This run uses the IHP SG13G2 PDK with a modified .lib file. The gates' delay, capacitance and power values were changed, so the results differ from those of the original IHP SG13G2. The other PDK files (.lef, .gds, wire RC) are unchanged.

## config.mk

```make
export PLATFORM = ihp-sg13g2
export DESIGN_NAME = seq_divider_flat
export DESIGN_NICKNAME = d
export VERILOG_FILES = /design/src/rtl/seq_divider_if.sv /design/src/rtl/seq_divider.sv /design/src/flat_wrapper.sv
export SDC_FILE = /design/constraint.sdc
export NUM_CORES = 1
export LEC_CHECK = 0
export BUFFER_PORTS_ARGS = -buffer_cell sg13g2_buf_4
export CAP_MARGIN = 0
export CORE_AREA = 18 18 112 115
export CTS_CLUSTER_DIAMETER = 200
export DETAILED_ROUTE_END_ITERATION = 8
export DIE_AREA = 0 0 130 133
export LIB_FILES = /design/modified/sg13g2_stdcell_typ_1p20V_25C.lib
export PLACE_DENSITY_LB_ADDON = 0.12
export SYNTH_ARGS = -nofsm -noshare
export SYNTH_HDL_FRONTEND = slang
export SYNTH_SLANG_ARGS = --single-unit
export TNS_END_PERCENT = 1
```

## constraint.sdc

```tcl
create_clock -name clk_i -period 2.3 [get_ports clk_i]
set_clock_uncertainty 0.05 [all_clocks]
set_input_delay 0.115 -clock clk_i [delete_from_list [all_inputs] [get_ports clk_i]]
set_output_delay 0.115 -clock clk_i [all_outputs]
set_load 0.02 [all_outputs]
```

## src/rtl/seq_divider_if.sv

```systemverilog
// Operand/result bundle for the sequential divider; the slave side is the divider.
interface seq_divider_if #(
    parameter int W = 4
);
    logic             start_i;
    logic [2*W-1:0]   dividend_i;
    logic [W-1:0]     divisor_i;
    logic [2*W-1:0]   q_o;
    logic [W-1:0]     r_o;
    logic             busy_o;
    logic             done_o;
    logic             dz_o;

    modport master (
        output start_i, dividend_i, divisor_i,
        input  q_o, r_o, busy_o, done_o, dz_o
    );

    modport slave (
        input  start_i, dividend_i, divisor_i,
        output q_o, r_o, busy_o, done_o, dz_o
    );
endinterface

```

## src/rtl/seq_divider.sv

```systemverilog
// Unsigned restoring divider, 2W-bit dividend by W-bit divisor, one quotient bit per clock.
// DONE 2W cycles after an accepted START (1 cycle for a zero divisor); START is ignored while busy.
module seq_divider #(
    parameter int W = 4
) (
    input  logic           clk_i,
    input  logic           rst_i,
    seq_divider_if.slave   bus
);
    localparam int CW = $clog2(2*W+1);
    localparam logic [CW-1:0] NBITS = CW'(2*W);
    localparam logic [CW-1:0] ONE   = CW'(1);

    typedef enum logic [1:0] {
        S_IDLE = 2'd0,
        S_RUN  = 2'd1,
        S_DONE = 2'd2
    } state_t;

    state_t          state_q;
    logic [W-1:0]    div_q;
    logic [2*W-1:0]  dvd_q;     // dividend shifts out the top while quotient bits shift in at the bottom
    logic [W:0]      p_q;
    logic [CW-1:0]   cnt_q;
    logic [2*W-1:0]  q_q;
    logic [W-1:0]    r_q;
    logic            busy_q;
    logic            done_q;
    logic            dz_q;

    logic [W:0]      p_sh_d;
    logic            take_d;
    logic [W:0]      p_d;
    logic [2*W-1:0]  dvd_d;

    always_comb begin
        p_sh_d = {p_q[W-1:0], dvd_q[2*W-1]};
        take_d = (p_sh_d >= {1'b0, div_q});
        p_d    = take_d ? (p_sh_d - {1'b0, div_q}) : p_sh_d;
        dvd_d  = {dvd_q[2*W-2:0], take_d};
    end

    always_ff @(posedge clk_i) begin
        if (rst_i) begin
            state_q <= S_IDLE;
            div_q   <= '0;
            dvd_q   <= '0;
            p_q     <= '0;
            cnt_q   <= '0;
            q_q     <= '0;
            r_q     <= '0;
            busy_q  <= 1'b0;
            done_q  <= 1'b0;
            dz_q    <= 1'b0;
        end else begin
            case (state_q)
                S_IDLE, S_DONE: begin
                    done_q <= 1'b0;
                    if (bus.start_i) begin
                        div_q   <= bus.divisor_i;
                        dvd_q   <= bus.dividend_i;
                        p_q     <= '0;
                        cnt_q   <= NBITS;
                        busy_q  <= 1'b1;
                        state_q <= S_RUN;
                    end else begin
                        state_q <= S_IDLE;
                    end
                end
                S_RUN: begin
                    // A zero divisor spends its single busy cycle here and reports at once.
                    if (div_q == '0) begin
                        q_q     <= '1;
                        r_q     <= '0;
                        dz_q    <= 1'b1;
                        done_q  <= 1'b1;
                        busy_q  <= 1'b0;
                        cnt_q   <= '0;
                        state_q <= S_DONE;
                    end else begin
                        p_q   <= p_d;
                        dvd_q <= dvd_d;
                        cnt_q <= cnt_q - ONE;
                        if (cnt_q == ONE) begin
                            q_q     <= dvd_d;
                            r_q     <= p_d[W-1:0];
                            dz_q    <= 1'b0;
                            done_q  <= 1'b1;
                            busy_q  <= 1'b0;
                            state_q <= S_DONE;
                        end
                    end
                end
                default: begin
                    state_q <= S_IDLE;
                    busy_q  <= 1'b0;
                    done_q  <= 1'b0;
                end
            endcase
        end
    end

    assign bus.q_o    = q_q;
    assign bus.r_o    = r_q;
    assign bus.busy_o = busy_q;
    assign bus.done_o = done_q;
    assign bus.dz_o   = dz_q;
endmodule

```

## src/flat_wrapper.sv

```systemverilog
// flat-port wrapper written by rule: the top's interface ports become plain ports
module seq_divider_flat 
#(
    parameter int W = 4
)
  (clk_i, rst_i, bus_start_i, bus_dividend_i, bus_divisor_i, bus_q_o, bus_r_o, bus_busy_o, bus_done_o, bus_dz_o);
  seq_divider_if #(.W(W)) bus_i ();
  input  logic clk_i;
  input  logic rst_i;
  input wire logic [$bits(bus_i.start_i)-1:0] bus_start_i;
  input wire logic [$bits(bus_i.dividend_i)-1:0] bus_dividend_i;
  input wire logic [$bits(bus_i.divisor_i)-1:0] bus_divisor_i;
  output wire logic [$bits(bus_i.q_o)-1:0] bus_q_o;
  output wire logic [$bits(bus_i.r_o)-1:0] bus_r_o;
  output wire logic [$bits(bus_i.busy_o)-1:0] bus_busy_o;
  output wire logic [$bits(bus_i.done_o)-1:0] bus_done_o;
  output wire logic [$bits(bus_i.dz_o)-1:0] bus_dz_o;
  assign bus_i.start_i = bus_start_i;
  assign bus_i.dividend_i = bus_dividend_i;
  assign bus_i.divisor_i = bus_divisor_i;
  assign bus_q_o = bus_i.q_o;
  assign bus_r_o = bus_i.r_o;
  assign bus_busy_o = bus_i.busy_o;
  assign bus_done_o = bus_i.done_o;
  assign bus_dz_o = bus_i.dz_o;
  seq_divider #(.W(W)) u_core (.clk_i(clk_i), .rst_i(rst_i), .bus(bus_i));
endmodule
```

## ihp-sg13g2_excerpts/config.mk

```make
# Excerpt of ihp-sg13g2/config.mk
# The design's config.mk overrides what is set with ?=.
export DONT_USE_CELLS += \
sg13g2_lgcp_1 \
sg13g2_sighold \
sg13g2_slgcp_1 \
sg13g2_dfrbp_2
export CORE_MARGIN ?= 17.5
export PLACE_DENSITY ?= 0.65
export MIN_ROUTING_LAYER    ?= Metal2
export MAX_ROUTING_LAYER    ?= Metal5
```

## ihp-sg13g2_excerpts/tech.lef

```lef
# Excerpt of ihp-sg13g2/lef/sg13g2_tech.lef
LAYER Metal2
  TYPE ROUTING ;
  DIRECTION VERTICAL ;
  PITCH 0.48 ;
  WIDTH 0.20 ;
END Metal2
LAYER Metal3
  TYPE ROUTING ;
  DIRECTION HORIZONTAL ;
  PITCH 0.42 ;
  WIDTH 0.20 ;
END Metal3
LAYER Metal4
  TYPE ROUTING ;
  DIRECTION VERTICAL ;
  PITCH 0.48 ;
  WIDTH 0.20 ;
END Metal4
LAYER Metal5
  TYPE ROUTING ;
  DIRECTION HORIZONTAL ;
  PITCH 0.42 ;
  WIDTH 0.20 ;
END Metal5
# Excerpt of ihp-sg13g2/lef/sg13g2_stdcell.lef
SITE CoreSite
  CLASS CORE ;
  SIZE 0.48 BY 3.78 ;
END CoreSite
```

## ihp-sg13g2_excerpts/setRC.tcl

```tcl
# Excerpt of ihp-sg13g2/setRC.tcl
# kohm/um and pF/um, for estimates until the routed wires are extracted.
set_layer_rc -layer Metal2 -resistance 2.53519E-03 -capacitance 1.69121E-04
set_layer_rc -layer Metal3 -resistance 1.54329E-03 -capacitance 1.82832E-04
set_layer_rc -layer Metal4 -resistance 6.31424E-04 -capacitance 1.66454E-04
set_layer_rc -layer Metal5 -resistance 6.84051E-04 -capacitance 8.57431E-05
set_wire_rc -signal -resistance 2.07259E-03 -capacitance 1.73072E-04
set_wire_rc -clock -resistance 2.48603E-03 -capacitance 1.44812E-04
```

## ihp-sg13g2_excerpts/modified/cells.lib

```liberty
/* modified .lib (not the original values) */
/* Excerpt of the modified library that the flow read. Cells: for some kinds of gate, the type with
   the most total area after synthesis of run 1. Some cells of the worst setup path after synthesis
   of run 1 are included. Delay tables are given for some arcs of that path, cut to the rows and
   columns near its slews and loads. Where several tables fit an arc's edges, the slowest sets its
   delay; tables that set no delay on this path are left out. The other tables are samples, cut to
   their first index points. Other cells, attributes and tables are omitted. */
/* /design/modified/sg13g2_stdcell_typ_1p20V_25C.lib (modified) */
library (sg13g2_stdcell_typ_1p20V_25C) {
  delay_model : table_lookup;
  capacitive_load_unit (1,pf);
  leakage_power_unit : "1pW";
  time_unit : "1ns";
  voltage_unit : "1V";
  input_threshold_pct_fall : 50;
  input_threshold_pct_rise : 50;
  nom_voltage : 1.2;
  output_threshold_pct_fall : 50;
  output_threshold_pct_rise : 50;
  slew_lower_threshold_pct_fall : 20;
  slew_lower_threshold_pct_rise : 20;
  slew_upper_threshold_pct_fall : 80;
  slew_upper_threshold_pct_rise : 80;
  power_lut_template (POWER_7x7ds1) {
    variable_1 : input_transition_time;
    variable_2 : total_output_net_capacitance;
  }
  lu_table_template (TIMING_DELAY_7x7ds1) {
    variable_1 : input_net_transition;
    variable_2 : total_output_net_capacitance;
  }
  power_lut_template (passive_POWER_7x1ds1) {
    variable_1 : input_transition_time;
  }
  cell (sg13g2_a21oi_1) {
    area : 9.072;
    cell_leakage_power : 111.043;
    pin (Y) {
      direction : "output";
      function : "!((A1*A2)+B1)";
      max_capacitance : 0.3;
      internal_power () {
        related_pin : "B1";
        rise_power (POWER_7x7ds1) {
          index_1 ("0.0186, 0.0966");
          index_2 ("0.001, 0.0234, 0.039");
          values ( \
            "0.00194021, 0.00232732, 0.00229161", \
            "0.00188878, 0.00211201, 0.00215356" \
          );
        }
      }
    }
    pin (A1) {
      direction : "input";
      capacitance : 0.00358656;
    }
    pin (A2) {
      direction : "input";
      capacitance : 0.00362889;
    }
    pin (B1) {
      direction : "input";
      capacitance : 0.00342517;
    }
  }
  cell (sg13g2_a221oi_1) {
    area : 14.5152;
    pin (Y) {
      direction : "output";
      function : "!((A1*A2)+(B1*B2)+C1)";
      max_capacitance : 0.3;
      timing () {
        related_pin : "A2";
        timing_sense : negative_unate;
        timing_type : combinational;
        when : "(A1 * B1 * !B2 * !C1)";
        cell_rise (TIMING_DELAY_7x7ds1) {
          index_1 ("0.0966, 0.174");
          index_2 ("0.001, 0.0234");
          values ( \
            "0.13251, 0.311325", \
            "0.15081, 0.332168" \
          );
        }
      }
      timing () {
        related_pin : "B1";
        timing_sense : negative_unate;
        timing_type : combinational;
        when : "(A1 * !A2 * B2 * !C1)";
        cell_rise (TIMING_DELAY_7x7ds1) {
          index_1 ("0.0966, 0.174");
          index_2 ("0.001, 0.0234, 0.039");
          values ( \
            "0.108673, 0.290096, 0.413051", \
            "0.126012, 0.313206, 0.43647" \
          );
        }
      }
    }
    pin (A1) {
      direction : "input";
      capacitance : 0.00353019;
    }
    pin (A2) {
      direction : "input";
      capacitance : 0.00357294;
    }
    pin (B1) {
      direction : "input";
      capacitance : 0.00348019;
    }
    pin (B2) {
      direction : "input";
      capacitance : 0.0035945;
    }
    pin (C1) {
      direction : "input";
      capacitance : 0.00339852;
    }
  }
  cell (sg13g2_and2_1) {
    area : 9.072;
    cell_leakage_power : 141.738;
    pin (X) {
      direction : "output";
      function : "(A*B)";
      max_capacitance : 0.3;
      timing () {
        related_pin : "A";
        timing_sense : positive_unate;
        timing_type : combinational;
        cell_rise (TIMING_DELAY_7x7ds1) {
          index_1 ("0.0186, 0.0966, 0.174");
          index_2 ("0.001, 0.0234");
          values ( \
            "0.0563529, 0.11482", \
            "0.0837141, 0.143008", \
            "0.101669, 0.161666" \
          );
        }
      }
    }
    pin (A) {
      direction : "input";
      capacitance : 0.00226288;
    }
    pin (B) {
      direction : "input";
      capacitance : 0.00225715;
    }
  }
  cell (sg13g2_buf_1) {
    area : 7.2576;
    cell_leakage_power : 101.492;
    pin (X) {
      direction : "output";
      function : "A";
      max_capacitance : 0.3;
      timing () {
        related_pin : "A";
        timing_sense : positive_unate;
        timing_type : combinational;
        cell_rise (TIMING_DELAY_7x7ds1) {
          index_1 ("0.0186, 0.0966, 0.174");
          index_2 ("0.001, 0.0234, 0.039");
          values ( \
            "0.0437368, 0.101477, 0.139824", \
            "0.0730174, 0.131321, 0.16973", \
            "0.0913334, 0.150286, 0.188622" \
          );
        }
      }
    }
    pin (A) {
      direction : "input";
      capacitance : 0.00233129;
    }
  }
  cell (sg13g2_dfrbpq_1) {
    area : 48.9888;
    cell_leakage_power : 520.726;
    pin (Q) {
      direction : "output";
      function : "IQ";
      max_capacitance : 0.3;
      timing () {
        related_pin : "CLK";
        timing_sense : non_unate;
        timing_type : rising_edge;
        cell_rise (TIMING_DELAY_7x7ds1) {
          index_1 ("0.0186, 0.0966");
          index_2 ("0.0234, 0.039, 0.0648");
          values ( \
            "0.237065, 0.283413, 0.360314", \
            "0.277881, 0.324353, 0.400871" \
          );
        }
      }
    }
    pin (CLK) {
      direction : "input";
      capacitance : 0.00324053;
      internal_power () {
        rise_power (passive_POWER_7x1ds1) {
          index_1 ("0.0186, 0.0966");
          values ( \
            "0.0112677, 0.0108737" \
          );
        }
      }
    }
    pin (D) {
      direction : "input";
      capacitance : 0.00166096;
    }
    pin (RESET_B) {
      direction : "input";
      capacitance : 0.00595139;
    }
    ff (IQ,IQN) {
      clear : "RESET_B'";
      clocked_on : "CLK";
      next_state : "D";
    }
  }
  cell (sg13g2_inv_1) {
    area : 5.4432;
    cell_leakage_power : 69.3035;
    pin (Y) {
      direction : "output";
      function : "!(A)";
      max_capacitance : 0.3;
      timing () {
        related_pin : "A";
        timing_sense : negative_unate;
        timing_type : combinational;
        cell_rise (TIMING_DELAY_7x7ds1) {
          index_1 ("0.0186, 0.0966, 0.174");
          index_2 ("0.001, 0.0234");
          values ( \
            "0.024472, 0.101027", \
            "0.0474017, 0.151581", \
            "0.0588566, 0.191626" \
          );
        }
      }
    }
    pin (A) {
      direction : "input";
      capacitance : 0.00275275;
    }
  }
  cell (sg13g2_mux2_1) {
    area : 18.144;
    cell_leakage_power : 332.558;
    pin (X) {
      direction : "output";
      function : "(!S*A0)+(S*A1)";
      max_capacitance : 0.3;
      timing () {
        related_pin : "A0";
        timing_sense : positive_unate;
        timing_type : combinational;
        cell_rise (TIMING_DELAY_7x7ds1) {
          index_1 ("0.0186, 0.0966, 0.174");
          index_2 ("0.001, 0.0234, 0.039");
          values ( \
            "0.0769849, 0.1458, 0.189055", \
            "0.111591, 0.18073, 0.22408", \
            "0.13514, 0.20515, 0.248638" \
          );
        }
      }
    }
    pin (A0) {
      direction : "input";
      capacitance : 0.00233566;
    }
    pin (A1) {
      direction : "input";
      capacitance : 0.00242307;
    }
    pin (S) {
      direction : "input";
      capacitance : 0.00424226;
    }
  }
  cell (sg13g2_nand2_1) {
    area : 7.2576;
    cell_leakage_power : 141.367;
    pin (Y) {
      direction : "output";
      function : "!(A*B)";
      max_capacitance : 0.3;
      timing () {
        related_pin : "A";
        timing_sense : negative_unate;
        timing_type : combinational;
        cell_rise (TIMING_DELAY_7x7ds1) {
          index_1 ("0.0186, 0.0966");
          index_2 ("0.001, 0.0234, 0.039");
          values ( \
            "0.0270344, 0.103364, 0.154814", \
            "0.0520097, 0.15412, 0.207406" \
          );
        }
      }
    }
    pin (A) {
      direction : "input";
      capacitance : 0.0031168;
    }
    pin (B) {
      direction : "input";
      capacitance : 0.00321637;
    }
  }
  cell (sg13g2_nor2_1) {
    area : 7.2576;
    cell_leakage_power : 93.7036;
    pin (Y) {
      direction : "output";
      function : "!(A+B)";
      max_capacitance : 0.3;
      internal_power () {
        related_pin : "B";
        rise_power (POWER_7x7ds1) {
          index_1 ("0.0186, 0.0966, 0.174");
          index_2 ("0.001, 0.0234, 0.039");
          values ( \
            "0.00234026, 0.00277798, 0.00278061", \
            "0.00225287, 0.00251261, 0.00254983", \
            "0.00241431, 0.00248944, 0.00250939" \
          );
        }
      }
    }
    pin (A) {
      direction : "input";
      capacitance : 0.00294946;
    }
    pin (B) {
      direction : "input";
      capacitance : 0.00283149;
    }
  }
  cell (sg13g2_nor2b_2) {
    area : 12.7008;
    pin (Y) {
      direction : "output";
      function : "!(A+!B_N)";
      max_capacitance : 0.6;
      timing () {
        related_pin : "B_N";
        timing_sense : positive_unate;
        timing_type : combinational;
        cell_rise (TIMING_DELAY_7x7ds1) {
          index_1 ("0.0966, 0.174, 0.3294");
          index_2 ("0.001, 0.0468");
          values ( \
            "0.128242, 0.27734", \
            "0.156013, 0.305983", \
            "0.196786, 0.348514" \
          );
        }
      }
    }
    pin (A) {
      direction : "input";
      capacitance : 0.0055015;
    }
    pin (B_N) {
      direction : "input";
      capacitance : 0.00260006;
    }
  }
  cell (sg13g2_o21ai_1) {
    area : 9.072;
    cell_leakage_power : 160.833;
    pin (Y) {
      direction : "output";
      function : "!((A1+A2)*B1)";
      max_capacitance : 0.3;
      timing () {
        related_pin : "A1";
        timing_sense : negative_unate;
        timing_type : combinational;
        cell_fall (TIMING_DELAY_7x7ds1) {
          index_1 ("0.0186, 0.0966, 0.174, 0.3294");
          index_2 ("0.001, 0.0234, 0.039");
          values ( \
            "0.0653432, 0.199351, 0.290595", \
            "0.103229, 0.248943, 0.340846", \
            "0.126739, 0.29088, 0.386415", \
            "0.157173, 0.358914, 0.465231" \
          );
        }
      }
      timing () {
        related_pin : "A2";
        timing_sense : negative_unate;
        timing_type : combinational;
        cell_fall (TIMING_DELAY_7x7ds1) {
          index_1 ("0.0966, 0.174");
          index_2 ("0.001, 0.0234, 0.039");
          values ( \
            "0.0882175, 0.237925, 0.329597", \
            "0.106133, 0.278689, 0.374707" \
          );
        }
      }
    }
    pin (A1) {
      direction : "input";
      capacitance : 0.00421444;
    }
    pin (A2) {
      direction : "input";
      capacitance : 0.00417575;
    }
    pin (B1) {
      direction : "input";
      capacitance : 0.00401204;
    }
  }
  cell (sg13g2_or4_2) {
    area : 16.3296;
    cell_leakage_power : 151.376;
    pin (X) {
      direction : "output";
      function : "(A+B+C+D)";
      max_capacitance : 0.6;
      timing () {
        related_pin : "A";
        timing_sense : positive_unate;
        timing_type : combinational;
        cell_rise (TIMING_DELAY_7x7ds1) {
          index_1 ("0.0186, 0.0966");
          index_2 ("0.001, 0.0468");
          values ( \
            "0.0893721, 0.176338", \
            "0.141564, 0.228817" \
          );
        }
      }
    }
    pin (A) {
      direction : "input";
      capacitance : 0.00228545;
    }
    pin (B) {
      direction : "input";
      capacitance : 0.00222067;
    }
    pin (C) {
      direction : "input";
      capacitance : 0.00219251;
    }
    pin (D) {
      direction : "input";
      capacitance : 0.00211647;
    }
  }
  cell (sg13g2_tiehi) {
    area : 7.2576;
    cell_leakage_power : 52.2595;
    pin (L_HI) {
      direction : "output";
      function : "1";
    }
  }
  cell (sg13g2_xnor2_1) {
    area : 14.5152;
    cell_leakage_power : 233.72;
    pin (Y) {
      direction : "output";
      function : "!(A^B)";
      max_capacitance : 0.3;
      timing () {
        related_pin : "A";
        timing_sense : non_unate;
        timing_type : combinational;
        cell_rise (TIMING_DELAY_7x7ds1) {
          index_1 ("0.0186, 0.0966, 0.174");
          index_2 ("0.001, 0.0234, 0.039");
          values ( \
            "0.0734347, 0.25166, 0.373068", \
            "0.110616, 0.295087, 0.416987", \
            "0.133714, 0.332595, 0.455548" \
          );
        }
      }
    }
    pin (A) {
      direction : "input";
      capacitance : 0.00674615;
    }
    pin (B) {
      direction : "input";
      capacitance : 0.00610597;
    }
  }
}
```

# results with the modified .lib
## Cells and area after synthesis of run 1, for the excerpt's cell types

Instances and area:

| cell type | number | area (um^2) |
|---|---|---|
| dfrbpq_1 | 37 | 1812.6 |
| nor2_1 | 38 | 275.8 |
| a21oi_1 | 30 | 272.2 |
| nand2_1 | 37 | 268.5 |
| o21ai_1 | 20 | 181.4 |
| mux2_1 | 5 | 90.7 |
| a221oi_1 | 6 | 87.1 |
| buf_1 | 8 | 58.1 |
| xnor2_1 | 4 | 58.1 |
| inv_1 | 9 | 49.0 |
| or4_2 | 1 | 16.3 |
| nor2b_2 | 1 | 12.7 |
| and2_1 | 1 | 9.1 |
| tiehi | 1 | 7.3 |
| types not in the excerpt (14) | 44 | 444.4 |
| total | 242 | 3643.2 |

## Cell delays on the worst setup path before layout of run 1

No wires, ideal clock.

- Path kind: register -> register
- Launch clock arrival: 0.0000 ns

Arcs:

| cell type | pins | transitions | input slew (ns) | load capacitance (pF) | cell delay (ns) |
|---|---|---|---|---|---|
| dfrbpq_1 | CLK to Q | rise to rise | 0.0000 | 0.0278 | 0.2405 |
| nor2b_2 | B_N to Y | rise to rise | 0.1293 | 0.0217 | 0.2075 |
| o21ai_1 | A2 to Y | rise to fall | 0.1239 | 0.0092 | 0.1524 |
| a221oi_1 | B1 to Y | fall to rise | 0.1123 | 0.0081 | 0.1699 |
| o21ai_1 | A2 to Y | rise to fall | 0.1514 | 0.0102 | 0.1692 |
| a221oi_1 | A2 to Y | fall to rise | 0.1186 | 0.0087 | 0.1998 |
| o21ai_1 | A1 to Y | rise to fall | 0.1599 | 0.0017 | 0.1273 |

- Data arrival time: 1.2665 ns
- Required time: 2.1063 ns
- Slack: 0.8398 ns

# results with the modified .lib
==> results of run 1 <==
-- kinds of logic (layout without fill, tap and decap cells) --
group / after synthesis / after routing / share of synthesized area (%)
AO/OA/AOI/OAI: 61 / 61 / 16.43
multiplexers: 5 / 5 / 2.490
XOR/XNOR: 5 / 5 / 1.992
flip-flops: 37 / 37 / 49.75
buffers and inverters: 21 / 66 / 3.984
AND/OR/NAND/NOR: 112 / 112 / 25.15
other: 1 / 37 / 0.1992
-- timing repair --
action                    in CTS  in global routing
gates resized for setup        0                  0
hold buffers                   0                  1
hold endpoints to repair       0                  1
-- flip-flops by register name (all words and copies together) (netlist names) --
name / flops
u_core.dvd_q: 8
u_core.cnt_q: 4
u_core.bus.r_o: 4
u_core.div_q: 4
u_core.bus.done_o: 1
u_core.state_q: 2
u_core.bus.dz_o: 1
u_core.bus.q_o: 8
u_core.bus.busy_o: 1
u_core.p_q: 4
-- Yosys cell counts (all sizes together) --
cell type	count	area share (%)
inv	10	1.6
tiehi	1	0.20
nor2b	10	2.6
dfrbpq	37	50
mux2	5	2.5
a21o	2	0.70
or2	1	0.25
nor4	3	1.2
nand2b	5	1.2
nor3	9	2.2
and2	1	0.25
nand2	37	7.4
o21ai	20	5.0
buf	11	2.3
nor2	41	8.5
a21oi	30	7.5
nand4	2	0.60
xor2	1	0.40
or4	1	0.45
a221oi	6	2.4
xnor2	4	1.6
nand3	2	0.50
a22oi	3	0.89
-- metrics by stage --
step,cell area (µm²),cells,util [%]
3_3_place_gp,4342,310,49.09
3_5_place_dp,4342,310,49.09
4_1_cts,4516,322,51.06
6_report,4532,323,51.24
2_1_floorplan,3905,278,-
5_1_grt,4532,323,51.24
-- cells in the final DEF (no fill, tap or decap) --
cell type	count
buf_4	41
nor2_1	38
nand2_1	37
dfrbpq_1	37
tiehi	37
a21oi_1	30
o21ai_1	20
buf_1	14
nor2b_1	9
inv_1	9
nor3_1	9
a221oi_1	6
nand2b_1	5
mux2_1	5
xnor2_1	4
a22oi_1	3
nor2_2	3
nand4_1	2
nand3_1	2
nor4_1	2
a21o_1	2
inv_4	1
nor2b_2	1
and2_1	1
nor4_2	1
or4_2	1
xor2_1	1
or2_1	1
dlygate4sd3_1	1
-- routing by layer --
metal / up-vias / wire [µm] / track usage, %
Metal5: - / 0 / 0
Metal2: 748 / 3480 / 13.74
Metal3: 13 / 2839 / 8.711
Metal4: 0 / 45 / 0
Metal1: 976 / - / -
-- final cells by class --
type                       count  area, µm²
fill                         553       4313
multi-input combinational    183       1678
tie                           37      268.5
clock buffer                  12      174.2
sequential                    37       1813
timing repair buffer          44      538.9
inverter                      10      59.88
-- worst max-delay path, cell delays in order, from the launching register on --
cell	delay [ns]
dfrbpq_1	0.28
nor2b_2	0.23
o21ai_1	0.18
a221oi_1	0.20
o21ai_1	0.21
a221oi_1	0.23
o21ai_1	0.14
-- power groups by stage --
stage | registers (W) | logic, W | clock network [W]
final | 0.000961 | 0.000178 | 0.000344
after global placement | 0.000971 | 0.000176 | 0
after detailed placement | 0.000971 | 0.000177 | 0
after global routing | 0.000964 | 0.000199 | 0.000382
after floorplan | 0.000973 | 0.000111 | 0
after CTS | 0.000961 | 0.000177 | 0.000356
-- how the worst max path moves through the flow --
| stage | startpoint | to | cells after the start |
|---|---|---|---|
| floorplan | u_core.div_q[0] | u_core.bus.r_o[1] | 6 |
| global placement | u_core.div_q[0] | u_core.bus.r_o[1] | 6 |
| detailed placement | u_core.div_q[0] | u_core.bus.r_o[1] | 6 |
| CTS | u_core.div_q[0] | u_core.bus.r_o[1] | 6 |
| global route | u_core.div_q[0] | u_core.bus.r_o[1] | 6 |
| finish | u_core.div_q[0] | u_core.bus.r_o[1] | 6 |
==> results.json, run 1 <==
{
  "avgSynthCellArea_um2": 15.06,
  "required_ns": 2.31,
  "ios": 30,
  "worst_hold_slack_ns": 0.03724,
  "min_path_cells": 3,
  "rsz0062_at_grt": "false",
  "cts_tree": "built",
  "yosysUniqueCellTypes": 28,
  "cts_setup_buffers": 0,
  "initial_core_util_pct": 41.19,
  "area_growth_pct": 24.40,
  "cts_max_level": 3,
  "die_w_um": 130,
  "die_area_um2": 17290,
  "grt-ovfl-total": 0,
  "drv_cap": 0,
  "worstSetupStartpointType": "flip-flop",
  "setup_viol": 0,
  "drc_errors": 0,
  "post_route_cells_drive_above_1_share_pct": 14.86,
  "end_kind": "flip-flop",
  "hold_start": "bus_divisor_i[2]",
  "vias": 1737,
  "finalCritPeriodShare_pct": 72.13,
  "report.final.slew_viol_count": 0,
  "taps": 0,
  "n_antenna_cell": 0,
  "intPower_w": 0.001197,
  "arrival_ns": 1.67,
  "firstDrtPassIters": 4,
  "worst_pin_slew_ns": 0.3032,
  "ctsRootBufferMaster": "buf_4",
  "fin_total_pwr_w": 0.001483,
  "power.share.clock_pct": 23.2,
  "cp_max_fo": 8,
  "fin_crit_ns": 1.659,
  "worst_slew_margin_rel_pct": 87.91,
  "dp_hpwl_mm": 5.033,
  "power_frac_seq_pct": 64.8,
  "rows": 25,
  "ys_seq_area_share_pct": 49.75,
  "grtUsageTotal_pct": 5.437,
  "r2r-start": "u_core.div_q[0]",
  "avgRoutedWirePerCell_um": 19.71,
  "pwr-share-comb_pct": 12.0,
  "worst_slack_ns": 0.6410,
  "clk_latency_ns": 0.20,
  "io_buffers": 29,
  "gp_congestion": 0.4675,
  "crit_type": "reg2reg",
  "grt_max_degree": 9,
  "ctsLongestPathBuffers": 2,
  "routed_wl_mm": 6.365,
  "antenna_found_initial": 0,
  "finalHoldViolCount": 0,
  "synth_area_um2": 3643,
  "cts_buffers": 9,
  "drv_fanout": 0,
  "r2r_cells": 6,
  "synth-seq-cells": 37,
  "rrSetupSlack_ns": 0.64,
  "timing.rr.end": "u_core.bus.r_o[1]",
  "place_ws_ns": 0.6777,
  "hold_path.class": "in2reg",
  "whs_endpoint": "u_core.div_q[2]",
  "yosys_warnings": 1,
  "tns_ns": 0,
  "fmax_mhz": 602.8,
  "vias_per_cell": 5.378,
  "ant_nets": 0,
  "clkTransAtPathRegs_ns": 0.04,
  "die_h_um": 133,
  "outcome": "completed",
  "grt_pass1_wl_mm": 10.43,
  "leakagePower_nw": 264.4,
  "grt_pass1_vias": 1775,
  "swShare_pct": 19.27,
  "pwr_density_cell_nw_per_um2": 327.2,
  "drt_iter0_drc": 85,
  "syn_inst": 242,
  "ir_drop_v": 0.003714,
  "coreArea_um2": 8845,
  "clock-sinks": 37,
  "switchingPower_w": 0.0002857,
  "nets": 337
}
No activity file was read; power rests on OpenSTA's default activity.
==> run 2: changes to the inputs <==
- clock period: 2.3 -> 1.7 ns (I/O delays scaled with it)
# results with the modified .lib
==> results.json, run 2 (same netlist as run 1, synthesis figures left out) <==
{
  "die_area_um2": 17290,
  "fmax_mhz": 634.7,
  "die_h_um": 133,
  "r2r_cells": 6,
  "tns_ns": 0,
  "grt_max_degree": 9,
  "num-fill-cells": 516,
  "fin_crit_ns": 1.576,
  "end_kind": "flip-flop",
  "rows": 25,
  "firstDrtPassIters": 4,
  "finalHoldViolCount": 0,
  "report.final.slew_viol_count": 0,
  "area_growth_pct": 27.39,
  "worst_pin_slew_ns": 0.2995,
  "timing.rr.end": "u_core.p_q[0]",
  "rsz0062_at_grt": "false",
  "min_path_cells": 3,
  "grtUsageTotal_pct": 6.000,
  "coreArea_um2": 8845,
  "taps": 0,
  "cts_tree": "built",
  "ant_nets": 0,
  "drt_iter0_drc": 116,
  "place_ws_ns": 0.1611,
  "grt-busiest-layer": "Metal2",
  "ctsRootBufferMaster": "buf_4",
  "outcome": "completed",
  "r2r-start": "u_core.div_q[2]",
  "drc_errors": 0,
  "post_route_cells_drive_above_1_share_pct": 15.02,
  "ctsLongestPathBuffers": 2,
  "worst_slew_margin_rel_pct": 88.05,
  "clock-sinks": 37,
  "setup_viol": 0,
  "pwr_density_cell_nw_per_um2": 438.5,
  "arrival_ns": 1.58,
  "required_ns": 1.71,
  "grtUsagemetal4_pct": 0,
  "io_buffers": 29,
  "hold_path.class": "in2reg",
  "worstSetupStartpointType": "flip-flop",
  "fin_total_pwr_w": 0.002035,
  "die_w_um": 130,
  "cp_cell_sequence": "inv_1, a221oi_1, nor4_1, nor3_1, mux2_1, nor3_1",
  "grt_pass1_wl_mm": 11.42,
  "worst_slack_ns": 0.1245,
  "leakagePower_nw": 265.4,
  "cpMostUsedCell": "nor3_1",
  "drv_cap": 0,
  "clkTransAtPathRegs_ns": 0.04,
  "cts_max_level": 3,
  "cp_num_buf_inv": 1,
  "cp_top_family": "simple AND/OR/NAND/NOR gates",
  "final_common_cell": "buf_4",
  "vias": 1839,
  "whs_endpoint": "u_core.div_q[1]",
  "rrSetupSlack_ns": 0.12,
  "finalCritPeriodShare_pct": 92.68,
  "cp_slowest_cell": "dfrbpq_1",
  "grt_pass1_vias": 1815,
  "dp_hpwl_mm": 5.354,
  "crit_type": "reg2reg",
  "drv_fanout": 0,
  "post_cts_resized": 0,
  "use_metal3_pct": 8.791,
  "hold_start": "bus_divisor_i[1]",
  "cts_buffers": 9,
  "grt-ovfl-total": 0,
  "layout_common_cells": "buf_4, nor2_1, nand2_1, dfrbpq_1, tiehi",
  "nets": 347,
  "initial_core_util_pct": 41.19,
  "routed_wl_mm": 6.996,
  "ir_drop_v": 0.002545,
  "n_antenna_cell": 0,
  "cpPeakStageDelay_ns": 0.30,
  "cp_max_fo": 8,
  "gp_congestion": 0.4705,
  "vias_per_cell": 5.523,
  "avgRoutedWirePerCell_um": 21.01,
  "antenna_found_initial": 0,
  "worst_hold_slack_ns": 0.01248,
  "ios": 30,
  "clk_latency_ns": 0.20,
  "metal2_usage_pct": 16.30
}
==> run 2: cell types whose count changed in the layout (fill, tap and decap cells not counted) <==
| cell | before | now |
|---|---|---|
| buf_1 | 14 | 20 |
| buf_2 | 0 | 1 |
| buf_8 | 0 | 1 |
| dlygate4sd3_1 | 1 | 3 |
==> run 2: per-layer routing <==
| metal | part of all wire [%] | routed length [µm] |
|---|---|---|
| Metal5 | 0.086 | 6 |
| Metal3 | 42 | 2915 |
| Metal4 | 1.7 | 122 |
| Metal2 | 56 | 3952 |
==> run 2: worst min-delay path, cell delays in order <==
cell	delay (ns)
buf_4	0.05
nand2_1	0.04
a21oi_1	0.05
==> run 2: worst max path at each step <==
stage	from	end	slack (ns)	cells past startpoint
2_1_floorplan	u_core.div_q[0]	u_core.bus.r_o[1]	0.24	6
3_3_place_gp	u_core.div_q[0]	u_core.bus.r_o[1]	0.21	6
3_5_place_dp	u_core.div_q[0]	u_core.bus.r_o[1]	0.16	6
4_1_cts	u_core.div_q[0]	u_core.bus.r_o[1]	0.14	6
5_1_grt	u_core.div_q[0]	u_core.bus.r_o[1]	0.01	6
6_report	u_core.div_q[2]	u_core.p_q[0]	0.12	6
==> run 2: cell type report <==
cell class,count,area [µm²],area share [%]
multi-input combinational,183,1678,36.16
timing repair buffer,54,647.7,13.96
inverter,10,59.88,1.290
sequential,37,1813,39.05
clock buffer,12,174.2,3.753
tie,37,268.5,5.786
==> run 2: timing repair <==
item	in CTS	in global routing
endpoints found under the hold margin	4	0
setup buffers	0	2
endpoints found under the setup margin	0	2
hold buffers	3	0
==> run 2: metrics by stage <==
step / util, % / instance area (µm²) / cells
floorplan: - / 3905 / 278
detailed placement: 49.78 / 4404 / 316
global route: 52.47 / 4641 / 333
finish: 52.47 / 4641 / 333
global placement: 49.78 / 4404 / 316
CTS: 52.31 / 4627 / 331
==> run 2: report_power, final <==
part,internal (W),switching (W)
Clock,0.000250,0.000226
Sequential,0.00127,0.0000295
Combinational,0.000110,0.000149
Total,0.00163,0.000405
==> run 3: changes to the inputs <==
--- a/config.mk
+++ b/config.mk
@@ -17,3 +17,2 @@
 export SYNTH_HDL_FRONTEND = slang
 export SYNTH_SLANG_ARGS = --single-unit
-export TNS_END_PERCENT = 1
==> constraint.sdc (replaced) <==
create_clock -name clk_i -period 1.4 [get_ports clk_i]
set_clock_uncertainty 0.05 [all_clocks]
set_input_delay 0.28 -clock clk_i [delete_from_list [all_inputs] [get_ports clk_i]]
set_output_delay 0.28 -clock clk_i [all_outputs]
set_load 0.02 [all_outputs]
# results with the modified .lib
==> results.json, run 3 (same netlist as run 1, synthesis figures left out) <==
{
  "vias": 1881,
  "n_antenna_cell": 0,
  "ctsLongestPathBuffers": 2,
  "worstSetupStartpointType": "flip-flop",
  "clock-sinks": 37,
  "cp_max_fo": 4,
  "worst_slew_margin_rel_pct": 89.44,
  "fmax_mhz": 719.3,
  "grt_pass1_wl_mm": 11.04,
  "end_kind": "flip-flop",
  "nets": 369,
  "drc_errors": 0,
  "vias_per_cell": 5.240,
  "die_w_um": 130,
  "firstDrtPassIters": 4,
  "dp.cells": 333,
  "fin_crit_ns": 1.390,
  "taps": 0,
  "multi_input_area_um2": 1725,
  "post_route_cells_drive_above_1_share_pct": 18.94,
  "cts_buffers": 9,
  "arrival_ns": 1.39,
  "antenna_found_initial": 0,
  "hold_path.class": "in2reg",
  "tns_ns": 0,
  "postLayoutCoreUtil_pct": 54.87,
  "io_buffers": 29,
  "leakagePower_nw": 248.5,
  "setup_viol": 0,
  "cts_max_level": 3,
  "metal2_length_mm": 3.740,
  "layout_common_cells": "buf_1, buf_4, nor2_1, nand2_1, tiehi",
  "coreArea_um2": 8845,
  "grt_max_degree": 9,
  "rows": 25,
  "die_area_um2": 17290,
  "clkTransAtPathRegs_ns": 0.04,
  "grt_pass1_vias": 1916,
  "worst_pin_slew_ns": 0.2647,
  "routed_wl_mm": 6.755,
  "final_common_cell": "buf_1",
  "required_ns": 1.40,
  "ir_drop_v": 0.009846,
  "rrSetupSlack_ns": 0.01,
  "dp_hpwl_mm": 5.282,
  "dr_wl_metal4_um": 128,
  "fin_total_pwr_w": 0.002533,
  "report.final.slew_viol_count": 0,
  "outcome": "completed",
  "grt-ovfl-total": 0,
  "ios": 30,
  "avgRoutedWirePerCell_um": 18.82,
  "finalHoldViolCount": 0,
  "initial_core_util_pct": 41.19,
  "crit_type": "reg2reg",
  "metal3_length_mm": 2.887,
  "area_growth_pct": 33.22,
  "drt_iter0_drc": 116,
  "drv_cap": 0,
  "cts_tree": "built",
  "area.sequential_um2": 1820,
  "rsz0062_at_grt": "true",
  "fin_cells": 359,
  "num-fill-cells": 539,
  "grtUsageTotal_pct": 5.654,
  "ctsRootBufferMaster": "buf_4",
  "clk_latency_ns": 0.20,
  "pwr_density_cell_nw_per_um2": 521.9,
  "drv_fanout": 0,
  "finalCritPeriodShare_pct": 99.30,
  "gp_congestion": 0.4578,
  "die_h_um": 133,
  "ant_nets": 0
}
==> run 3: area by class of cell <==
cell class | count | area share (%)
Clock buffer | 16 | 4.187
Multi-Input combinational cell | 183 | 35.55
Tie cell | 37 | 5.533
Inverter | 10 | 1.234
Sequential cell | 37 | 37.50
Timing Repair Buffer | 76 | 16.00
==> run 3: power breakdown <==
part	internal (W)	switching (W)	total, W
registers	0.00154	0.0000334	0.00158
logic	0.000149	0.000189	0.000339
clock network	0.000335	0.000282	0.000617
==> run 3: stage by stage <==
stage	instance area [µm²]	hold slack (ns)	setup WS (ns)
floorplan	3906	0.2566	-0.02362
global placement	4512	0.2431	0.02241
detailed placement	4512	0.2454	-0.03027
CTS	4739	0.1767	0.01646
global route	4854	0.1705	-0.1197
finish	4854	0.1846	0.009750
==> run 3: routing by layer <==
metal	share of wire (%)	track usage (%)
Metal5	0	0
Metal2	55	14.35
Metal3	43	9.012
Metal4	1.9	0
==> run 3: worst paths after layout <==
| kind | cells after the start | endpoint | from |
|---|---|---|---|
| max | 8 | u_core.bus.r_o[1] | u_core.div_q[0] |
| min | 2 | u_core.bus.q_o[0] | rst_i |
| max reg2reg | 8 | u_core.bus.r_o[1] | u_core.div_q[0] |
| min reg2reg | 2 | u_core.bus.busy_o | u_core.bus.busy_o |
==> run 3: timing repair <==
item                                   in CTS  in global routing
setup endpoints to repair                   6                 14
gates resized for setup                     2                 14
gates cloned                                0                  0
setup buffers                               1                  9
pin swaps                                   1                 11
hold buffers                                0                  0
endpoints found under the hold margin       0                  0
==> run 3: critical path, cell delays in order (launching register included) <==
cell	delay, ns
dfrbpq_2	0.20
nor2b_2	0.12
buf_2	0.10
a21oi_2	0.05
a221oi_1	0.17
o21ai_1	0.14
buf_2	0.09
a221oi_1	0.18
o21ai_1	0.14
